--- src/rtl/kara_ctrl_pkg.sv ---
// Shared definitions for the Karatsuba multiplier arbiter.
//   OPND_W / PROD_W : operand and product widths.
//   MAX_REQ / MAX_ID_W : upper bound on requesters and the id width that covers it.
//   tag_t   : one stage of the in-flight tag pipeline {valid, id}.
//   rr_pick : round-robin search from ptr+1 (mod n) returning a one-hot grant.
package kara_ctrl_pkg;

    localparam int OPND_W   = 32;
    localparam int PROD_W   = 64;
    localparam int MAX_REQ  = 8;
    localparam int MAX_ID_W = 3;

    typedef struct packed {
        logic                valid;
        logic [MAX_ID_W-1:0] id;
    } tag_t;

    // Only the low n bits of valid are meaningful; the search never
    // looks beyond requester n-1.
    function automatic logic [MAX_REQ-1:0] rr_pick(
        input logic [MAX_REQ-1:0]  valid,
        input logic [MAX_ID_W-1:0] ptr,
        input int                  n
    );
        logic [MAX_REQ-1:0]  grant;
        logic                found;
        int                  idx;
        logic [MAX_ID_W-1:0] sel;
        grant = '0;
        found = 1'b0;
        for (int k = 1; k <= MAX_REQ; k++) begin
            idx = (int'(ptr) + k) % n;
            sel = idx[MAX_ID_W-1:0];
            if (k <= n && !found && valid[sel]) begin
                grant[sel] = 1'b1;
                found      = 1'b1;
            end
        end
        return grant;
    endfunction

endpackage

--- src/rtl/kara_mult_arbiter_if.sv ---
// Bus bundle between the requesters/consumer/multiplier and the arbiter.
//   req_valid/req_ready/req_a/req_b : per-requester operand handshake
//   mul_a_o/mul_b_o/mul_c_i         : multiplier operands out, product in
//   rsp_valid/rsp_ready/rsp_id/rsp_data : response stream
// Handshake rule for both req and rsp: a transfer happens in a cycle where
// valid and ready are both high; valid may not depend on ready, the
// producer holds its payload stable until the transfer, and ready may be
// computed combinationally from valid.
interface kara_mult_arbiter_if #(
    parameter int NUM_REQ = 4
);
    import kara_ctrl_pkg::*;

    localparam int ID_W = $clog2(NUM_REQ);

    logic [NUM_REQ-1:0]        req_valid;
    logic [NUM_REQ-1:0]        req_ready;
    logic [NUM_REQ*OPND_W-1:0] req_a;
    logic [NUM_REQ*OPND_W-1:0] req_b;
    logic [OPND_W-1:0]         mul_a_o;
    logic [OPND_W-1:0]         mul_b_o;
    logic [PROD_W-1:0]         mul_c_i;
    logic                      rsp_valid;
    logic                      rsp_ready;
    logic [ID_W-1:0]           rsp_id;
    logic [PROD_W-1:0]         rsp_data;

    modport slave (
        input  req_valid, req_a, req_b, mul_c_i, rsp_ready,
        output req_ready, mul_a_o, mul_b_o, rsp_valid, rsp_id, rsp_data
    );

    modport master (
        output req_valid, req_a, req_b, mul_c_i, rsp_ready,
        input  req_ready, mul_a_o, mul_b_o, rsp_valid, rsp_id, rsp_data
    );

endinterface

--- src/rtl/kara_rsp_fifo.sv ---
// First-word-fall-through response FIFO.
//   push/push_data : write one entry (caller guarantees !full)
//   pop/pop_data   : pop_data shows the head entry; pop advances it
//                    (caller guarantees !empty)
//   empty/full     : occupancy flags
// DEPTH must be a power of two so the pointers wrap naturally.
module kara_rsp_fifo #(
    parameter int WIDTH = 66,
    parameter int DEPTH = 4
) (
    input  logic             clk,
    input  logic             rst,
    input  logic             push,
    input  logic [WIDTH-1:0] push_data,
    input  logic             pop,
    output logic [WIDTH-1:0] pop_data,
    output logic             empty,
    output logic             full
);
    localparam int AW = $clog2(DEPTH);

    logic [WIDTH-1:0] mem [DEPTH];
    logic [AW-1:0]    wptr;
    logic [AW-1:0]    rptr;
    logic [AW:0]      count;

    always_ff @(posedge clk) begin
        if (push) begin
            mem[wptr] <= push_data;
        end
    end

    always_ff @(posedge clk) begin
        if (rst) begin
            wptr  <= '0;
            rptr  <= '0;
            count <= '0;
        end else begin
            if (push) begin
                wptr <= wptr + 1'b1;
            end
            if (pop) begin
                rptr <= rptr + 1'b1;
            end
            case ({push, pop})
                2'b10:   count <= count + 1'b1;
                2'b01:   count <= count - 1'b1;
                default: count <= count;
            endcase
        end
    end

    assign pop_data = mem[rptr];
    assign empty    = (count == '0);
    assign full     = (count == (AW+1)'(DEPTH));

endmodule

--- src/rtl/kara_mult_arbiter.sv ---
// Round-robin arbiter/sequencer sharing one fixed-latency pipelined
// multiplier among NUM_REQ requesters.
//   clk, rst : clock and synchronous active-high reset
//   bus      : kara_mult_arbiter_if.slave (requests, multiplier, responses)
//   stat_issue/stat_stall : only with KARA_ARB_STATS_EN defined
// Because the multiplier cannot stall, issue is gated by credits: `used`
// counts in-flight ops plus FIFO entries and never exceeds FIFO_DEPTH, so
// every product that emerges has a FIFO slot waiting for it.
module kara_mult_arbiter
    import kara_ctrl_pkg::*;
#(
    parameter int NUM_REQ    = 4,
    parameter int MULT_LAT   = 3,
    parameter int FIFO_DEPTH = 4
) (
    input  logic                clk,
    input  logic                rst,
    kara_mult_arbiter_if.slave  bus
`ifdef KARA_ARB_STATS_EN
    ,
    output logic [31:0]         stat_issue,
    output logic [31:0]         stat_stall
`endif
);
    localparam int ID_W   = $clog2(NUM_REQ);
    localparam int CNT_W  = $clog2(FIFO_DEPTH + 1);
    localparam int FIFO_W = PROD_W + ID_W;

    logic [ID_W-1:0]     ptr;
    logic [CNT_W-1:0]    used;
    tag_t                tag_pipe [MULT_LAT+1];

    logic [MAX_REQ-1:0]  valid_ext;
    logic [MAX_REQ-1:0]  grant_ext;
    logic [MAX_ID_W-1:0] ptr_ext;
    logic [MAX_ID_W-1:0] gnt_idx;
    logic [OPND_W-1:0]   sel_a;
    logic [OPND_W-1:0]   sel_b;
    logic                credit_ok;
    logic                issue;
    logic                pop;

    logic                fifo_push;
    logic                fifo_empty;
    logic                fifo_full;
    logic [FIFO_W-1:0]   fifo_out;

    always_comb begin
        valid_ext                = '0;
        valid_ext[NUM_REQ-1:0]   = bus.req_valid;
        ptr_ext                  = '0;
        ptr_ext[ID_W-1:0]        = ptr;
        credit_ok                = (used < CNT_W'(FIFO_DEPTH));
        grant_ext                = credit_ok ? rr_pick(valid_ext, ptr_ext, NUM_REQ) : '0;
        // The grant only ever lands on a valid requester, so any grant bit
        // is a handshake.
        issue                    = |grant_ext;
        gnt_idx                  = '0;
        sel_a                    = '0;
        sel_b                    = '0;
        for (int i = 0; i < NUM_REQ; i++) begin
            if (grant_ext[i]) begin
                gnt_idx = MAX_ID_W'(i);
                sel_a   = bus.req_a[i*OPND_W +: OPND_W];
                sel_b   = bus.req_b[i*OPND_W +: OPND_W];
            end
        end
    end

    assign bus.req_ready = grant_ext[NUM_REQ-1:0];
    assign pop           = ~fifo_empty & bus.rsp_ready;

    always_ff @(posedge clk) begin
        if (rst) begin
            ptr         <= ID_W'(NUM_REQ - 1);
            used        <= '0;
            bus.mul_a_o <= '0;
            bus.mul_b_o <= '0;
        end else begin
            if (issue) begin
                ptr         <= gnt_idx[ID_W-1:0];
                bus.mul_a_o <= sel_a;
                bus.mul_b_o <= sel_b;
            end
            case ({issue, pop})
                2'b10:   used <= used + 1'b1;
                2'b01:   used <= used - 1'b1;
                default: used <= used;
            endcase
        end
    end

    // Stage k holds the tag of the op whose operands reached the
    // multiplier k cycles ago; the last stage lines up with mul_c_i.
    always_ff @(posedge clk) begin
        if (rst) begin
            for (int k = 0; k <= MULT_LAT; k++) begin
                tag_pipe[k] <= '0;
            end
        end else begin
            tag_pipe[0] <= '{valid: issue, id: gnt_idx};
            for (int k = 1; k <= MULT_LAT; k++) begin
                tag_pipe[k] <= tag_pipe[k-1];
            end
        end
    end

    // Credits already prevent a push into a full FIFO; the full term only
    // keeps a corrupted credit count from overwriting live entries.
    assign fifo_push = tag_pipe[MULT_LAT].valid & ~fifo_full;

    kara_rsp_fifo #(
        .WIDTH (FIFO_W),
        .DEPTH (FIFO_DEPTH)
    ) u_rsp_fifo (
        .clk       (clk),
        .rst       (rst),
        .push      (fifo_push),
        .push_data ({tag_pipe[MULT_LAT].id[ID_W-1:0], bus.mul_c_i}),
        .pop       (pop),
        .pop_data  (fifo_out),
        .empty     (fifo_empty),
        .full      (fifo_full)
    );

    assign bus.rsp_valid = ~fifo_empty;
    assign bus.rsp_id    = fifo_empty ? '0 : fifo_out[FIFO_W-1 -: ID_W];
    assign bus.rsp_data  = fifo_empty ? '0 : fifo_out[PROD_W-1:0];

`ifdef KARA_ARB_STATS_EN
    always_ff @(posedge clk) begin
        if (rst) begin
            stat_issue <= '0;
            stat_stall <= '0;
        end else begin
            if (issue) begin
                stat_issue <= stat_issue + 32'd1;
            end
            if ((|bus.req_valid) && !issue && (used == CNT_W'(FIFO_DEPTH))) begin
                stat_stall <= stat_stall + 32'd1;
            end
        end
    end
`endif

endmodule

--- src/flat_wrapper.sv ---
// flat-port wrapper written by rule: the top's interface ports become plain ports
module kara_mult_arbiter_flat import kara_ctrl_pkg::*;
#(
    parameter int NUM_REQ    = 4,
    parameter int MULT_LAT   = 3,
    parameter int FIFO_DEPTH = 4
)
  (clk, rst, bus_req_valid, bus_req_a, bus_req_b, bus_mul_c_i, bus_rsp_ready, bus_req_ready, bus_mul_a_o, bus_mul_b_o, bus_rsp_valid, bus_rsp_id, bus_rsp_data);
  kara_mult_arbiter_if #(.NUM_REQ(NUM_REQ)) bus_i ();
  input  logic clk;
  input  logic rst;
  input wire logic [$bits(bus_i.req_valid)-1:0] bus_req_valid;
  input wire logic [$bits(bus_i.req_a)-1:0] bus_req_a;
  input wire logic [$bits(bus_i.req_b)-1:0] bus_req_b;
  input wire logic [$bits(bus_i.mul_c_i)-1:0] bus_mul_c_i;
  input wire logic [$bits(bus_i.rsp_ready)-1:0] bus_rsp_ready;
  output wire logic [$bits(bus_i.req_ready)-1:0] bus_req_ready;
  output wire logic [$bits(bus_i.mul_a_o)-1:0] bus_mul_a_o;
  output wire logic [$bits(bus_i.mul_b_o)-1:0] bus_mul_b_o;
  output wire logic [$bits(bus_i.rsp_valid)-1:0] bus_rsp_valid;
  output wire logic [$bits(bus_i.rsp_id)-1:0] bus_rsp_id;
  output wire logic [$bits(bus_i.rsp_data)-1:0] bus_rsp_data;
  assign bus_i.req_valid = bus_req_valid;
  assign bus_i.req_a = bus_req_a;
  assign bus_i.req_b = bus_req_b;
  assign bus_i.mul_c_i = bus_mul_c_i;
  assign bus_i.rsp_ready = bus_rsp_ready;
  assign bus_req_ready = bus_i.req_ready;
  assign bus_mul_a_o = bus_i.mul_a_o;
  assign bus_mul_b_o = bus_i.mul_b_o;
  assign bus_rsp_valid = bus_i.rsp_valid;
  assign bus_rsp_id = bus_i.rsp_id;
  assign bus_rsp_data = bus_i.rsp_data;
  kara_mult_arbiter #(.NUM_REQ(NUM_REQ), .MULT_LAT(MULT_LAT), .FIFO_DEPTH(FIFO_DEPTH)) u_core (.clk(clk), .rst(rst), .bus(bus_i));
endmodule
--- config.mk ---
export PLATFORM = ihp-sg13g2
export DESIGN_NAME = kara_mult_arbiter_flat
export DESIGN_NICKNAME = d
export VERILOG_FILES = /design/src/rtl/kara_ctrl_pkg.sv /design/src/rtl/kara_mult_arbiter_if.sv /design/src/rtl/kara_rsp_fifo.sv /design/src/rtl/kara_mult_arbiter.sv /design/src/flat_wrapper.sv
export SDC_FILE = /design/constraint.sdc
export NUM_CORES = 1
export LEC_CHECK = 0
export ABC_AREA = 1
export BUFFER_PORTS_ARGS = -buffer_cell sg13g2_buf_1
export CAP_MARGIN = 20
export CORE_MARGIN = 17
export CORE_UTILIZATION = 50
export CTS_BUF_LIST = sg13g2_buf_2
export CTS_CLUSTER_DIAMETER = 60
export DETAILED_ROUTE_END_ITERATION = 8
export PLACE_DENSITY = 0.78
export SYNTH_ARGS = -nofsm -noshare
export SYNTH_HDL_FRONTEND = slang
export SYNTH_SLANG_ARGS = --single-unit
--- constraint.sdc ---
create_clock -name clk -period 2.9 [get_ports clk]
set_clock_uncertainty 0.2 [all_clocks]
set_input_delay 0.145 -clock clk [delete_from_list [all_inputs] [get_ports clk]]
set_output_delay 0.145 -clock clk [all_outputs]
set_load 0.005 [all_outputs]
### Word level (Yosys, flattened, before mapping)

Memories as Yosys holds them, arrays and structs flattened. A register that Yosys moved wholly into a read port is not among the register bits.
Index checks and enable logic that the tools add are counted.
W data, S select, Z words.

* RAM bits: 280
* memories: 2
* bits in registers: 76

Memories
* u_core.u_rsp_fifo.mem: depth 4, bits a word 66, rd ports 1, clocked after Yosys merged registers in 1, write ports 1, line kara_rsp_fifo.sv:22 `logic [WIDTH-1:0] mem [DEPTH];`
* u_core.tag_pipe: depth 4, bits a word 4, rd ports 4, clocked after Yosys merged registers in 0, write ports 4, line kara_mult_arbiter.sv:31 `tag_t tag_pipe [MULT_LAT+1];`

* mux-type cells: 50
* $add $sub $neg: 10
* equality and inequality tests: 5
* reduce and logical (&&, ||, !) cells: 18
* $lt $le $gt $ge: 9
* bitwise logic cells: 15

Operators by type and width (number)
* $mux W32: 8
* $mux W64: 1
* $mux W8: 5
* $or A8 B8 Y8: 3
* $mux W1: 17
* $lt A3 B4 Y1 const B: 4
* $mux W4: 4
* $bmux W1 S3: 4
* $demux W1 S3: 4
* $ge A3 B1 Y1 const B: 4
* $pmux W3 S2: 2
* $mux W2: 5
* $add A2 B1 Y2 const B: 4
* $reduce_or A2 Y1: 4
* $reduce_or A8 Y1: 1
* $logic_and A1 B1 Y1: 7
* $add A3 B1 Y3 const B: 2
* $sub A3 B1 Y3 const B: 2
* $add A2 B2 Y2 const B: 2
* $and A1 B1 Y1 const A: 4
* $eq A2 B1 Y1 const B: 2
* $eq A2 B2 Y1 const B: 2
* $or A1 B1 Y1: 4
* $reduce_bool A2 Y1: 2
* 6 further kinds: 10

### Longest topological paths before layout

Gate-level depths: netlist (run 1).

* depth in word-level cells: 20
* gate-level depth with buffers: 18

### Cells and area by module

Synthesis (run 1) repeated with hierarchy kept, for this count alone.

* cells, all modules: 2016
* area total of the unflattened synthesis: 32651.9 um^2

Modules (own cells, without submodules)
* kara_rsp_fifo: sequential area each 13373.9 um^2, area each 23064.0 um^2, times used 1, cells an instance 1354
* kara_mult_arbiter: sequential area each 3968.1 um^2, area each 9587.9 um^2, times used 1, cells an instance 662

### Worst setup path before layout (run 1)

OpenSTA, ideal clock, no wires.

* path kind: register -> register
* from: reg u_core.ptr[0]
* to: reg u_core.bus.mul_a_o[10] (netlist name)
* arrival time: 1361 ps
* buffers on the path: 6
* period minus slack after synthesis: 1687 ps
* setup time: 126 ps
* cell stages (with the launch flop): 18
* required time: 2574 ps
* slack: 1213 ps
* path through: dfrbpq_1 buf_16 buf_16 xnor2_1 nand2_1 nand2_1 nor2_1 buf_4 nand3_1 nand3_1 nand2_2 nand2_1 nor2_2 buf_4 buf_8 buf_8 nand2_1 a21oi_1

* word-level cells in the longest chain between the ends: 20

Ends and longest elaborated chain
* start: declaration: line kara_mult_arbiter.sv:29 `logic [ID_W-1:0] ptr;`
* start signal: assignment: line kara_mult_arbiter.sv:75 `ptr <= ID_W'(NUM_REQ - 1);`
* start signal: assignment: line kara_mult_arbiter.sv:81 `ptr <= gnt_idx[ID_W-1:0];`
* parallel branches: the longest is 14 deep, another holds $lt A3 B4 Y1
* $mux W8 *: line kara_ctrl_pkg.sv:34 `if (k <= n && !found && valid[sel]) begin`
* $mux W8 *: line kara_mult_arbiter.sv:54 `grant_ext = credit_ok ? rr_pick(valid_ext, ptr_ext, NUM_REQ) : '0;`
* $mux W32 (4 in series): line kara_mult_arbiter.sv:62 `if (grant_ext[i]) begin`

Mark *: on every way between the ends. The select of a mux whose other input is x is not followed.
A chain may end at the register's enable or synchronous reset.

### Worst setup path in the final report (run 1)

* from: reg u_core.ptr[0]
* to: reg u_core.bus.mul_a_o[29] (netlist name)

* word-level cells in the longest chain between the ends: 20

Ends and longest elaborated chain (line)
* parallel branches: the longest is 14 deep, another holds $lt A3 B4 Y1
* $mux W8 *: kara_ctrl_pkg.sv:34
* $mux W8 *: kara_mult_arbiter.sv:54
* $mux W32 (4 in series): kara_mult_arbiter.sv:62

Marked as above.

==> out/results.txt, run 1 <==
The flow ran to the end, but the final reports show violations. The checks that failed: negative setup slack. The initial antenna violation count is 0. Share of final-layout standard cells stronger than drive strength 1: 0.0306. By startpoint and endpoint, the worst setup path is classified as reg2reg. The dominant cell type by count on the critical path is sg13g2_nand2_1.

In this run the worst path has a maximum fanout of 8. For the max-fanout violation count, the log shows 0. The data arrival time of the critical path was 3.25 ns; the placer's final routability congestion estimate was 0.699. The floorplan step set the die height to 288 µm. Sorting the synthesized cells by area gives the leading types as sg13g2_dfrbpq_1, sg13g2_o21ai_1, sg13g2_nand2_1. The tools report the worst-case vdd ir drop as 7.13 mV. The tools report the sum of negative setup slack as -4.01 ns. Once detail routing completed, the nets flagged for antenna violations numbered 0.

The signal on the critical path passes through buf_1 -> nand2_1 -> nand2_1 -> nand2_1 -> nand2_1 -> nor2_2 -> buf_8 -> nand3_1 -> nand3_1 -> nand2_2 -> inv_2 -> buf_2 -> buf_1 -> a22oi_1 -> dlygate4sd3_1 -> and2_1 -> a21oi_1. The number of antenna diodes in the final layout is 0. Estimated wirelength of the detail-placed design: 63300 µm.

The actual transition at the worst max-transition pin came out at 0.363 ns. The Yosys warning count was 1; the number of filler cells placed in the layout was 2849. Counting along the longest clock path gives a buffer depth of 3. The worst stage delay on the critical path was 0.43 ns. Clock tree synthesis selected as its root buffer the cell sg13g2_buf_2. TritonCTS built the clock tree. In the routed design, unresolved DRC markers number 0. Cell with the largest stage delay on the worst path: sg13g2_dlygate4sd3_1. The floorplan has 66 rows. Dividing the detail-routed wire length by the instance count gives 32.6 µm.

Total grt overflow: 0. The initial cell density of the core was 0.510; the cell area after placement was 0.0381 mm². The final critical-path required period is 3.14 ns, and the largest net degree at the start of global routing is 9.

At the later pin of the worst-skew pair, clock insertion delay measures 0.47 ns. In this run the tool buffered the top-level ports with 461 buffer cells. For this run, the leading register cell type out of synthesis is sg13g2_dfrbpq_1.

The standard cell core area came out at 0.0631 mm². Tracing the worst setup path back leads to its startpoint at u_core.ptr[0]$_SDFFE_PP1P_. The growth of design area from synthesis to finish was 37.4%. Synthesis produced 2073 cells.

CTS built an H-tree with a depth of 3. TritonCTS created 56 clock buffers. The run gives 3.01 ns as the required time at the worst-slack endpoint.

The number of vias after detailed routing was 21300. Static timing analysis puts the maximum clock frequency at 319 MHz. Yosys instantiated no cell more often than sg13g2_nand2_1. After clock tree synthesis, the clock-pin slew on the worst setup and hold paths is 0.12 ns. In the routed layout, each cell is associated on average with a via count of 6.33.

The number of different library cells used by synthesis comes to 25. The logs give 20300 for the number of global-route vias before repair and 110000 µm for the routed wire length. For this design the static power due to leakage is 1520 nW. The width of the die came out at 288 µm. The portion of synthesized cell area occupied by the leading cell type was 0.539. The path class of the tightest hold or removal check is in2reg. Setup violations remaining at the end of the flow were counted as 54. After synthesis the cells add up to 0.0322 mm².

The logs give 0.539 for the proportion of synthesized chip area in sequential cells and 354 for the clock sink count. Before CTS, the worst setup slack after placement is 0.476 ns. The final-report max-slew violation count was 0; the global-route total usage across every layer was 0.161. The worst max-slew margin expressed relative to the limit came out at 0.855. The logs give 3683 for the number of nets in the finished design and 153000 µm for the global-route wire length before repair.

In this run the power density over the cells is 391 mW/mm². STA classifies the critical path endpoint as a flip-flop. The average instance in the mapped netlist occupies 15.5 µm². The finished cells cover 0.0442 mm².

Synthesis inferred 354 register bits. The biggest area contributor in the post-synthesis netlist is sg13g2_dfrbpq_1. The share of the cycle needed by the critical path after routing is 1.08. After synthesis, the most frequently instantiated cells are sg13g2_nand2_1, sg13g2_dfrbpq_1, sg13g2_o21ai_1. The total iterations of the first detailed-routing run was 8.

462 I/O pins were placed. For the slack of the critical path, the log shows -0.235 ns. Reg-to-reg critical path startpoint: u_core.ptr[0]$_SDFFE_PP1P_.

The die area came out at 0.0827 mm². The tool flagged a number of max-cap violations equal to 0. Final count of hold timing violations: 0.

STA classifies the critical path startpoint as a flip-flop. The worst hold path begins at bus_mul_c_i[47]. The first routing iteration left 2728 violations. During tapcell insertion the tool placed 0 well taps. The minimum hold slack came out at 0.0592 ns.
[kinds of logic (layout without fill, tap and decap cells)]
| logic type | after synthesis | after routing | share of synthesized area |
|---|---|---|---|
| xor+xnor | 3 | 3 | 0.00135 |
| compound gates | 665 | 665 | 0.195 |
| other cells | 1 | 354 | 0.000226 |
| flops | 354 | 354 | 0.539 |
| simple gates | 732 | 732 | 0.184 |
| buf+inv | 318 | 1262 | 0.0807 |
[cell usage in the layout, fill, tap and decap left out, drive strengths merged]
| cell | n |
|---|---|
| nand2 | 394 |
| nand3 | 84 |
| a21oi | 202 |
| a22oi | 129 |
| dfrbpq | 354 |
| o21ai | 334 |
| nor3 | 5 |
| and2 | 64 |
| dlygate4sd3 | 329 |
| tiehi | 354 |
| xnor2 | 2 |
| nor2 | 32 |
| nor2b | 21 |
| inv | 170 |
| nand2b | 132 |
| xor2 | 1 |
| buf | 763 |
[cell type report]
| type | count | area, µm² | share of cell area |
|---|---|---|---|
| clock inverter | 15 | 96.2 | 0.00218 |
| sequential | 354 | 17300 | 0.392 |
| clock buffer | 57 | 517 | 0.0117 |
| multi-input combinational | 1400 | 12200 | 0.277 |
| timing repair buffer | 1035 | 10600 | 0.239 |
| inverter | 155 | 864 | 0.0195 |
| tie | 354 | 2570 | 0.0581 |
[flip-flops by register name, indices dropped and copies added (netlist names), named ones only]
name	count
u_core.ptr	2
u_core.u_rsp_fifo.count	3
u_core.bus.mul_b_o	32
u_core.tag_pipe	12
u_core.u_rsp_fifo.wptr	2
u_core.u_rsp_fifo.rptr	2
u_core.u_rsp_fifo.mem	264
u_core.used	3
u_core.bus.mul_a_o	32
[worst paths after layout]
check,to,slack [ns],cells past startpoint
setup / recovery,u_core.bus.mul_a_o[29]$_SDFFE_PP0P_,-0.24,17
hold reg to reg,u_core.tag_pipe[3][1]$_SDFF_PP0_,0.07,1
hold / removal,u_core.u_rsp_fifo.mem[2][47]$_DFFE_PP_,0.06,4
setup reg to reg,u_core.bus.mul_a_o[29]$_SDFFE_PP0P_,-0.24,17
[stage by stage]
stage	util	power [W]	cells
after floorplan	-	0.0118	2426
after global placement	0.603	0.0130	2959
after detailed placement	0.603	0.0132	2959
after CTS	0.696	0.0160	3352
after global routing	0.700	0.0179	3370
final	0.700	0.0173	3370
[metal layers]
layer   track usage  wire length, µm
Metal5     0.000419             1930
Metal2        0.377            47300
Metal3        0.216            39000
Metal4       0.0762            21500
[where the power goes]
part / switching [W] / total, W / internal, W
clock network: 0.00111 / 0.00153 / 0.000415
registers: 0.000414 / 0.00803 / 0.00762
logic: 0.00429 / 0.00771 / 0.00341
[worst max-delay path: cells and delay by family, from the launching register on]
kind | cells | cell delay [ns]
buffers and inverters | 6 | 1.22
AND/OR/NAND/NOR | 9 | 0.89
AO/OA/AOI/OAI | 2 | 0.37
flip-flops | 1 | 0.28
[timing repair]
| action | CTS | global route |
|---|---|---|
| hold buffers | 321 | 8 |
| resized for setup | 0 | 17 |
| setup buffers | 0 | 10 |
| setup endpoints to repair | 0 | 68 |
| hold endpoints to repair | 328 | 17 |
No activity file was read; power rests on OpenSTA's default activity.
==> run 2, diff against run 1 <==
ABC_AREA = 0   (was 1)
PLACE_DENSITY = 0.79   (was 0.78)
==> out/results.txt, run 2 <==
The count of H-tree levels built during CTS is 3, and the final-report max-slew violation count is 0. The number of different library cells used by synthesis comes to 31. For the global-route wire length before repair, the log shows 130000 µm. Setup repair after global routing left no endpoint under its margin. The register with the most flip-flops is u_core.u_rsp_fifo.mem. Most frequently used flop master after synthesis: sg13g2_dfrbpq_1.

The run gives 1 as the initial antenna violation count. The Yosys warning count is 1, and the die height is 282 µm. The footprint of the multi-input gates was 0.0114 mm². The global-route total usage across every layer was 0.143; the width of the die was 282 µm.

In this run the power density over the cells is 310 mW/mm². The destination of the critical timing path was u_core.bus.mul_b_o[22]$_SDFFE_PP0P_. For the final count of hold timing violations, the log shows 0. Data on the critical path is required at its endpoint by 3.08 ns. Counting along the longest clock path gives a buffer depth of 3.

The clock reaches the later pin of the worst-skew pair after 0.47 ns. Synthesis produced a netlist whose cell count is 1225. Port buffering added 461 buffers.

The final critical-path required period is 2.76 ns, and the slack of the critical path is 0.140 ns. The achievable clock frequency was 362 MHz. The share of the cycle needed by the critical path after routing is 0.952. The number of top-level pins came out at 462.

The tools report the combinational share of power as 0.275. The logs give 0.126 for the share of total power in the clock network and 0.0307 mm² for the post-synthesis instance area. The largest registers in the layout are u_core.u_rsp_fifo.mem x264, u_core.bus.mul_a_o x32, u_core.bus.mul_b_o x32. Dividing the detail-routed via count by the number of cells gives 6.36. In this run the critical register-to-register path is launched from u_core.ptr[1]$_SDFFE_PP1P_. The most common cell after layout, fill and taps aside is sg13g2_buf_1.

The antenna violation net count after detailed routing came out at 0. After detailed routing, the average wire length per cell comes to 36.8 µm. The net switching share of the total power is 0.235, and the sequential share of power is 0.599. The register with the most flip-flops in the layout has 264 of them. Sorting the synthesized cells by area gives the leading types as sg13g2_dfrbpq_1, sg13g2_mux2_1, sg13g2_mux4_1. The inserted tap cell count was 0; the internal power of the cells was 0.00980 W. In the layout the commonest cells are sg13g2_buf_1, sg13g2_dfrbpq_1, sg13g2_tiehi, sg13g2_dlygate4sd3_1, sg13g2_mux2_1.

Synthesis inferred 354 register bits. The critical path start-end classification was reg2reg. Proportion of synthesized chip area in sequential cells: 0.565. The tools report the standard cell core area as 0.0607 mm². In this run the worst path has a maximum fanout of 8. Ranked by instance count, the synthesized netlist is headed by sg13g2_dfrbpq_1, sg13g2_mux2_1, sg13g2_a221oi_1. The largest area contributor in the synthesized netlist is sg13g2_dfrbpq_1. Across the run, the number of max-cap violations was 0. The run finished with clean final reports. The sequential cell area was 0.0173 mm²; the total iterations of the first detailed-routing run was 5. The routing layer with the top usage in global route was Metal2. The detailed-routed wire length on Metal4 is 13000 µm, and the number of diodes is 0. The run gives 35700 µm as the wire length on Metal3. The average cell area after synthesis was 25.1 µm²; the worst max-slew margin expressed relative to the limit was 0.835. At the end of routability-driven placement, the weighted congestion stood at 0.768. The tools report the net switching power as 0.00302 W. The critical path startpoint is u_core.ptr[1]$_SDFFE_PP1P_. The post-route DRC violation count was 0; the largest net degree at the start of global routing was 9. The number of vias after detailed routing came out at 15500.

At the pin with the least slew margin, the transition time is 0.414 ns. In this run the clock root is driven by a sg13g2_buf_2. Summed over all failing endpoints, the final setup total negative slack is 0 ns. The Metal2 layer wirelength in the final routing came out at 40200 µm. The tools report the type of destination of the critical path as a flip-flop. The estimated wirelength of the detail-placed design was 59600 µm. Timing analysis after detailed placement gives a worst setup slack of 0.842 ns. The layout has 2516 filler cells. The logs give 2742 for the number of nets in the finished design and 0.339 for the Metal2 demand-to-capacity share in global routing. The die covers 0.0794 mm².

The run gives 0.0514 as the Metal4 track utilization from global routing. Path category of the worst min-delay check: in2reg. The length in cells of the worst reg-to-reg path was 11; the number of global-route vias before repair was 15900.

For flop-to-flop paths, the worst setup slack is 0.14 ns. Counting every sink on the clock net gives 354. The logs give 58 for the number of buffers added by the clock tree synthesis step and 0 for the max-fanout violation count. The initialized floorplan defines 65 standard-cell rows. For this design the static power due to leakage is 1550 nW. The first routing iteration left 1841 violations.

The total grt overflow is 0, and the growth of design area from synthesis to finish is 34.8%. The share of final-layout standard cells stronger than drive strength 1 is 0.0403, and the initial cell density of the core is 0.505. For the worst setup path, the data arrival time is 2.94 ns. The portion of synthesized cell area occupied by the leading cell type was 0.565; the routed wire length was 89500 µm. STA classifies the critical path startpoint as a flip-flop. The Metal3 layer usage reported by global route came out at 0.204.

TritonCTS built the clock tree. Setup violations remaining at the end of the flow were counted as 0. In the post-synthesis netlist, the cell with the most instances is sg13g2_dfrbpq_1. Clock-pin slew was measured on the worst setup and hold paths at 0.10 ns. Worst-case vdd ir drop: 3.69 mV.

Critical register-to-register path endpoint: u_core.bus.mul_b_o[22]$_SDFFE_PP0P_.
==> run 2: cell count changes in the layout (fill, tap and decap cells not counted), sizes merged, moves of 74 or more <==
cell,before,now
a21oi,202,9
buf,763,689
o21ai,334,4
mux2,0,265
nand2,394,11
inv,170,85
nand2b,132,5
a221oi,0,129
==> run 2: worst min-delay path by stage <==
| stage | startpoint | endpoint | cells past startpoint |
|---|---|---|---|
| 3_5_place_dp | u_core.tag_pipe[2][0]$_SDFF_PP0_ | u_core.tag_pipe[3][0]$_SDFF_PP0_ | 1 |
| 4_1_cts | bus_req_valid[1] | u_core.used[0]$_SDFFE_PP0P_ | 6 |
| 3_3_place_gp | u_core.tag_pipe[1][3]$_SDFF_PP0_ | u_core.tag_pipe[2][3]$_SDFF_PP0_ | 1 |
| 6_report | bus_mul_c_i[61] | u_core.u_rsp_fifo.mem[3][61]$_DFFE_PP_ | 3 |
| 2_1_floorplan | u_core.tag_pipe[0][0]$_SDFF_PP0_ | u_core.tag_pipe[1][0]$_SDFF_PP0_ | 1 |
| 5_1_grt | bus_mul_c_i[54] | u_core.u_rsp_fifo.mem[1][54]$_DFFE_PP_ | 3 |
==> run 2: cells by family (layout without fill, tap and decap cells) <==
family                 Yosys count  after routing  synth area share
AO/OA/AOI/OAI                  211            211            0.0897
XOR/XNOR                         7              7           0.00331
buffers and inverters          188           1043            0.0637
flip-flops                     354            354             0.565
multiplexers                   331            331             0.239
other                            1            354          0.000236
AND/OR/NAND/NOR                133            133            0.0394
==> run 2: repair_timing <==
action / CTS / global route
endpoints found under the setup margin: 0 / 6
setup buffers: 0 / 4
hold buffers: 260 / 9
gates resized for setup: 0 / 3
hold endpoints to repair: 330 / 24
==> run 2: worst max-delay path, cell delays in order, from the launching register on <==
cell                  delay, ns
sg13g2_dfrbpq_1            0.20
sg13g2_buf_1               0.13
sg13g2_o21ai_1             0.07
sg13g2_nand3_1             0.15
sg13g2_nand2_2             0.16
sg13g2_buf_1               0.21
sg13g2_buf_1               0.19
sg13g2_buf_1               0.21
sg13g2_a22oi_1             0.15
sg13g2_dlygate4sd3_1       0.42
sg13g2_a221oi_1            0.15
sg13g2_dlygate4sd3_1       0.42
==> run 2: power by group through the flow <==
stage               sequential (W)  combinational (W)  clock [W]
finish                     0.00768            0.00352    0.00162
global route               0.00771            0.00372    0.00181
CTS                        0.00765            0.00326    0.00160
detailed placement         0.00780            0.00267          0
global placement           0.00776            0.00261          0
floorplan                  0.00769            0.00188          0
==> run 2: area by class of cell <==
class                      count  area share
timing repair buffer         893       0.217
clock buffer                  65      0.0142
sequential                   354       0.419
tie                          354      0.0621
inverter                      72     0.00947
clock inverter                13     0.00281
multi-input combinational    682       0.275
==> run 2: per-stage QoR <==
| step | hold slack, ns | total power, W | instances | instance area, µm² | utilization |
|---|---|---|---|---|---|
| global placement | 0.0489 | 0.0104 | 2082 | 36300 | 0.597 |
| CTS | 0.0132 | 0.0125 | 2420 | 41200 | 0.678 |
| finish | 0.0608 | 0.0128 | 2433 | 41400 | 0.681 |
| global route | 0.00124 | 0.0132 | 2433 | 41400 | 0.681 |
| floorplan | 0.0464 | 0.00958 | 1578 | 33300 | - |
| detailed placement | 0.0497 | 0.0105 | 2082 | 36300 | 0.597 |
==> run 2: per-layer routing <==
| layer | up-vias | share of wire |
|---|---|---|
| Metal1 | 7001 | - |
| Metal2 | 7046 | 0.45 |
| Metal3 | 1280 | 0.40 |
| Metal4 | 152 | 0.14 |
| Metal5 | - | 0.0071 |
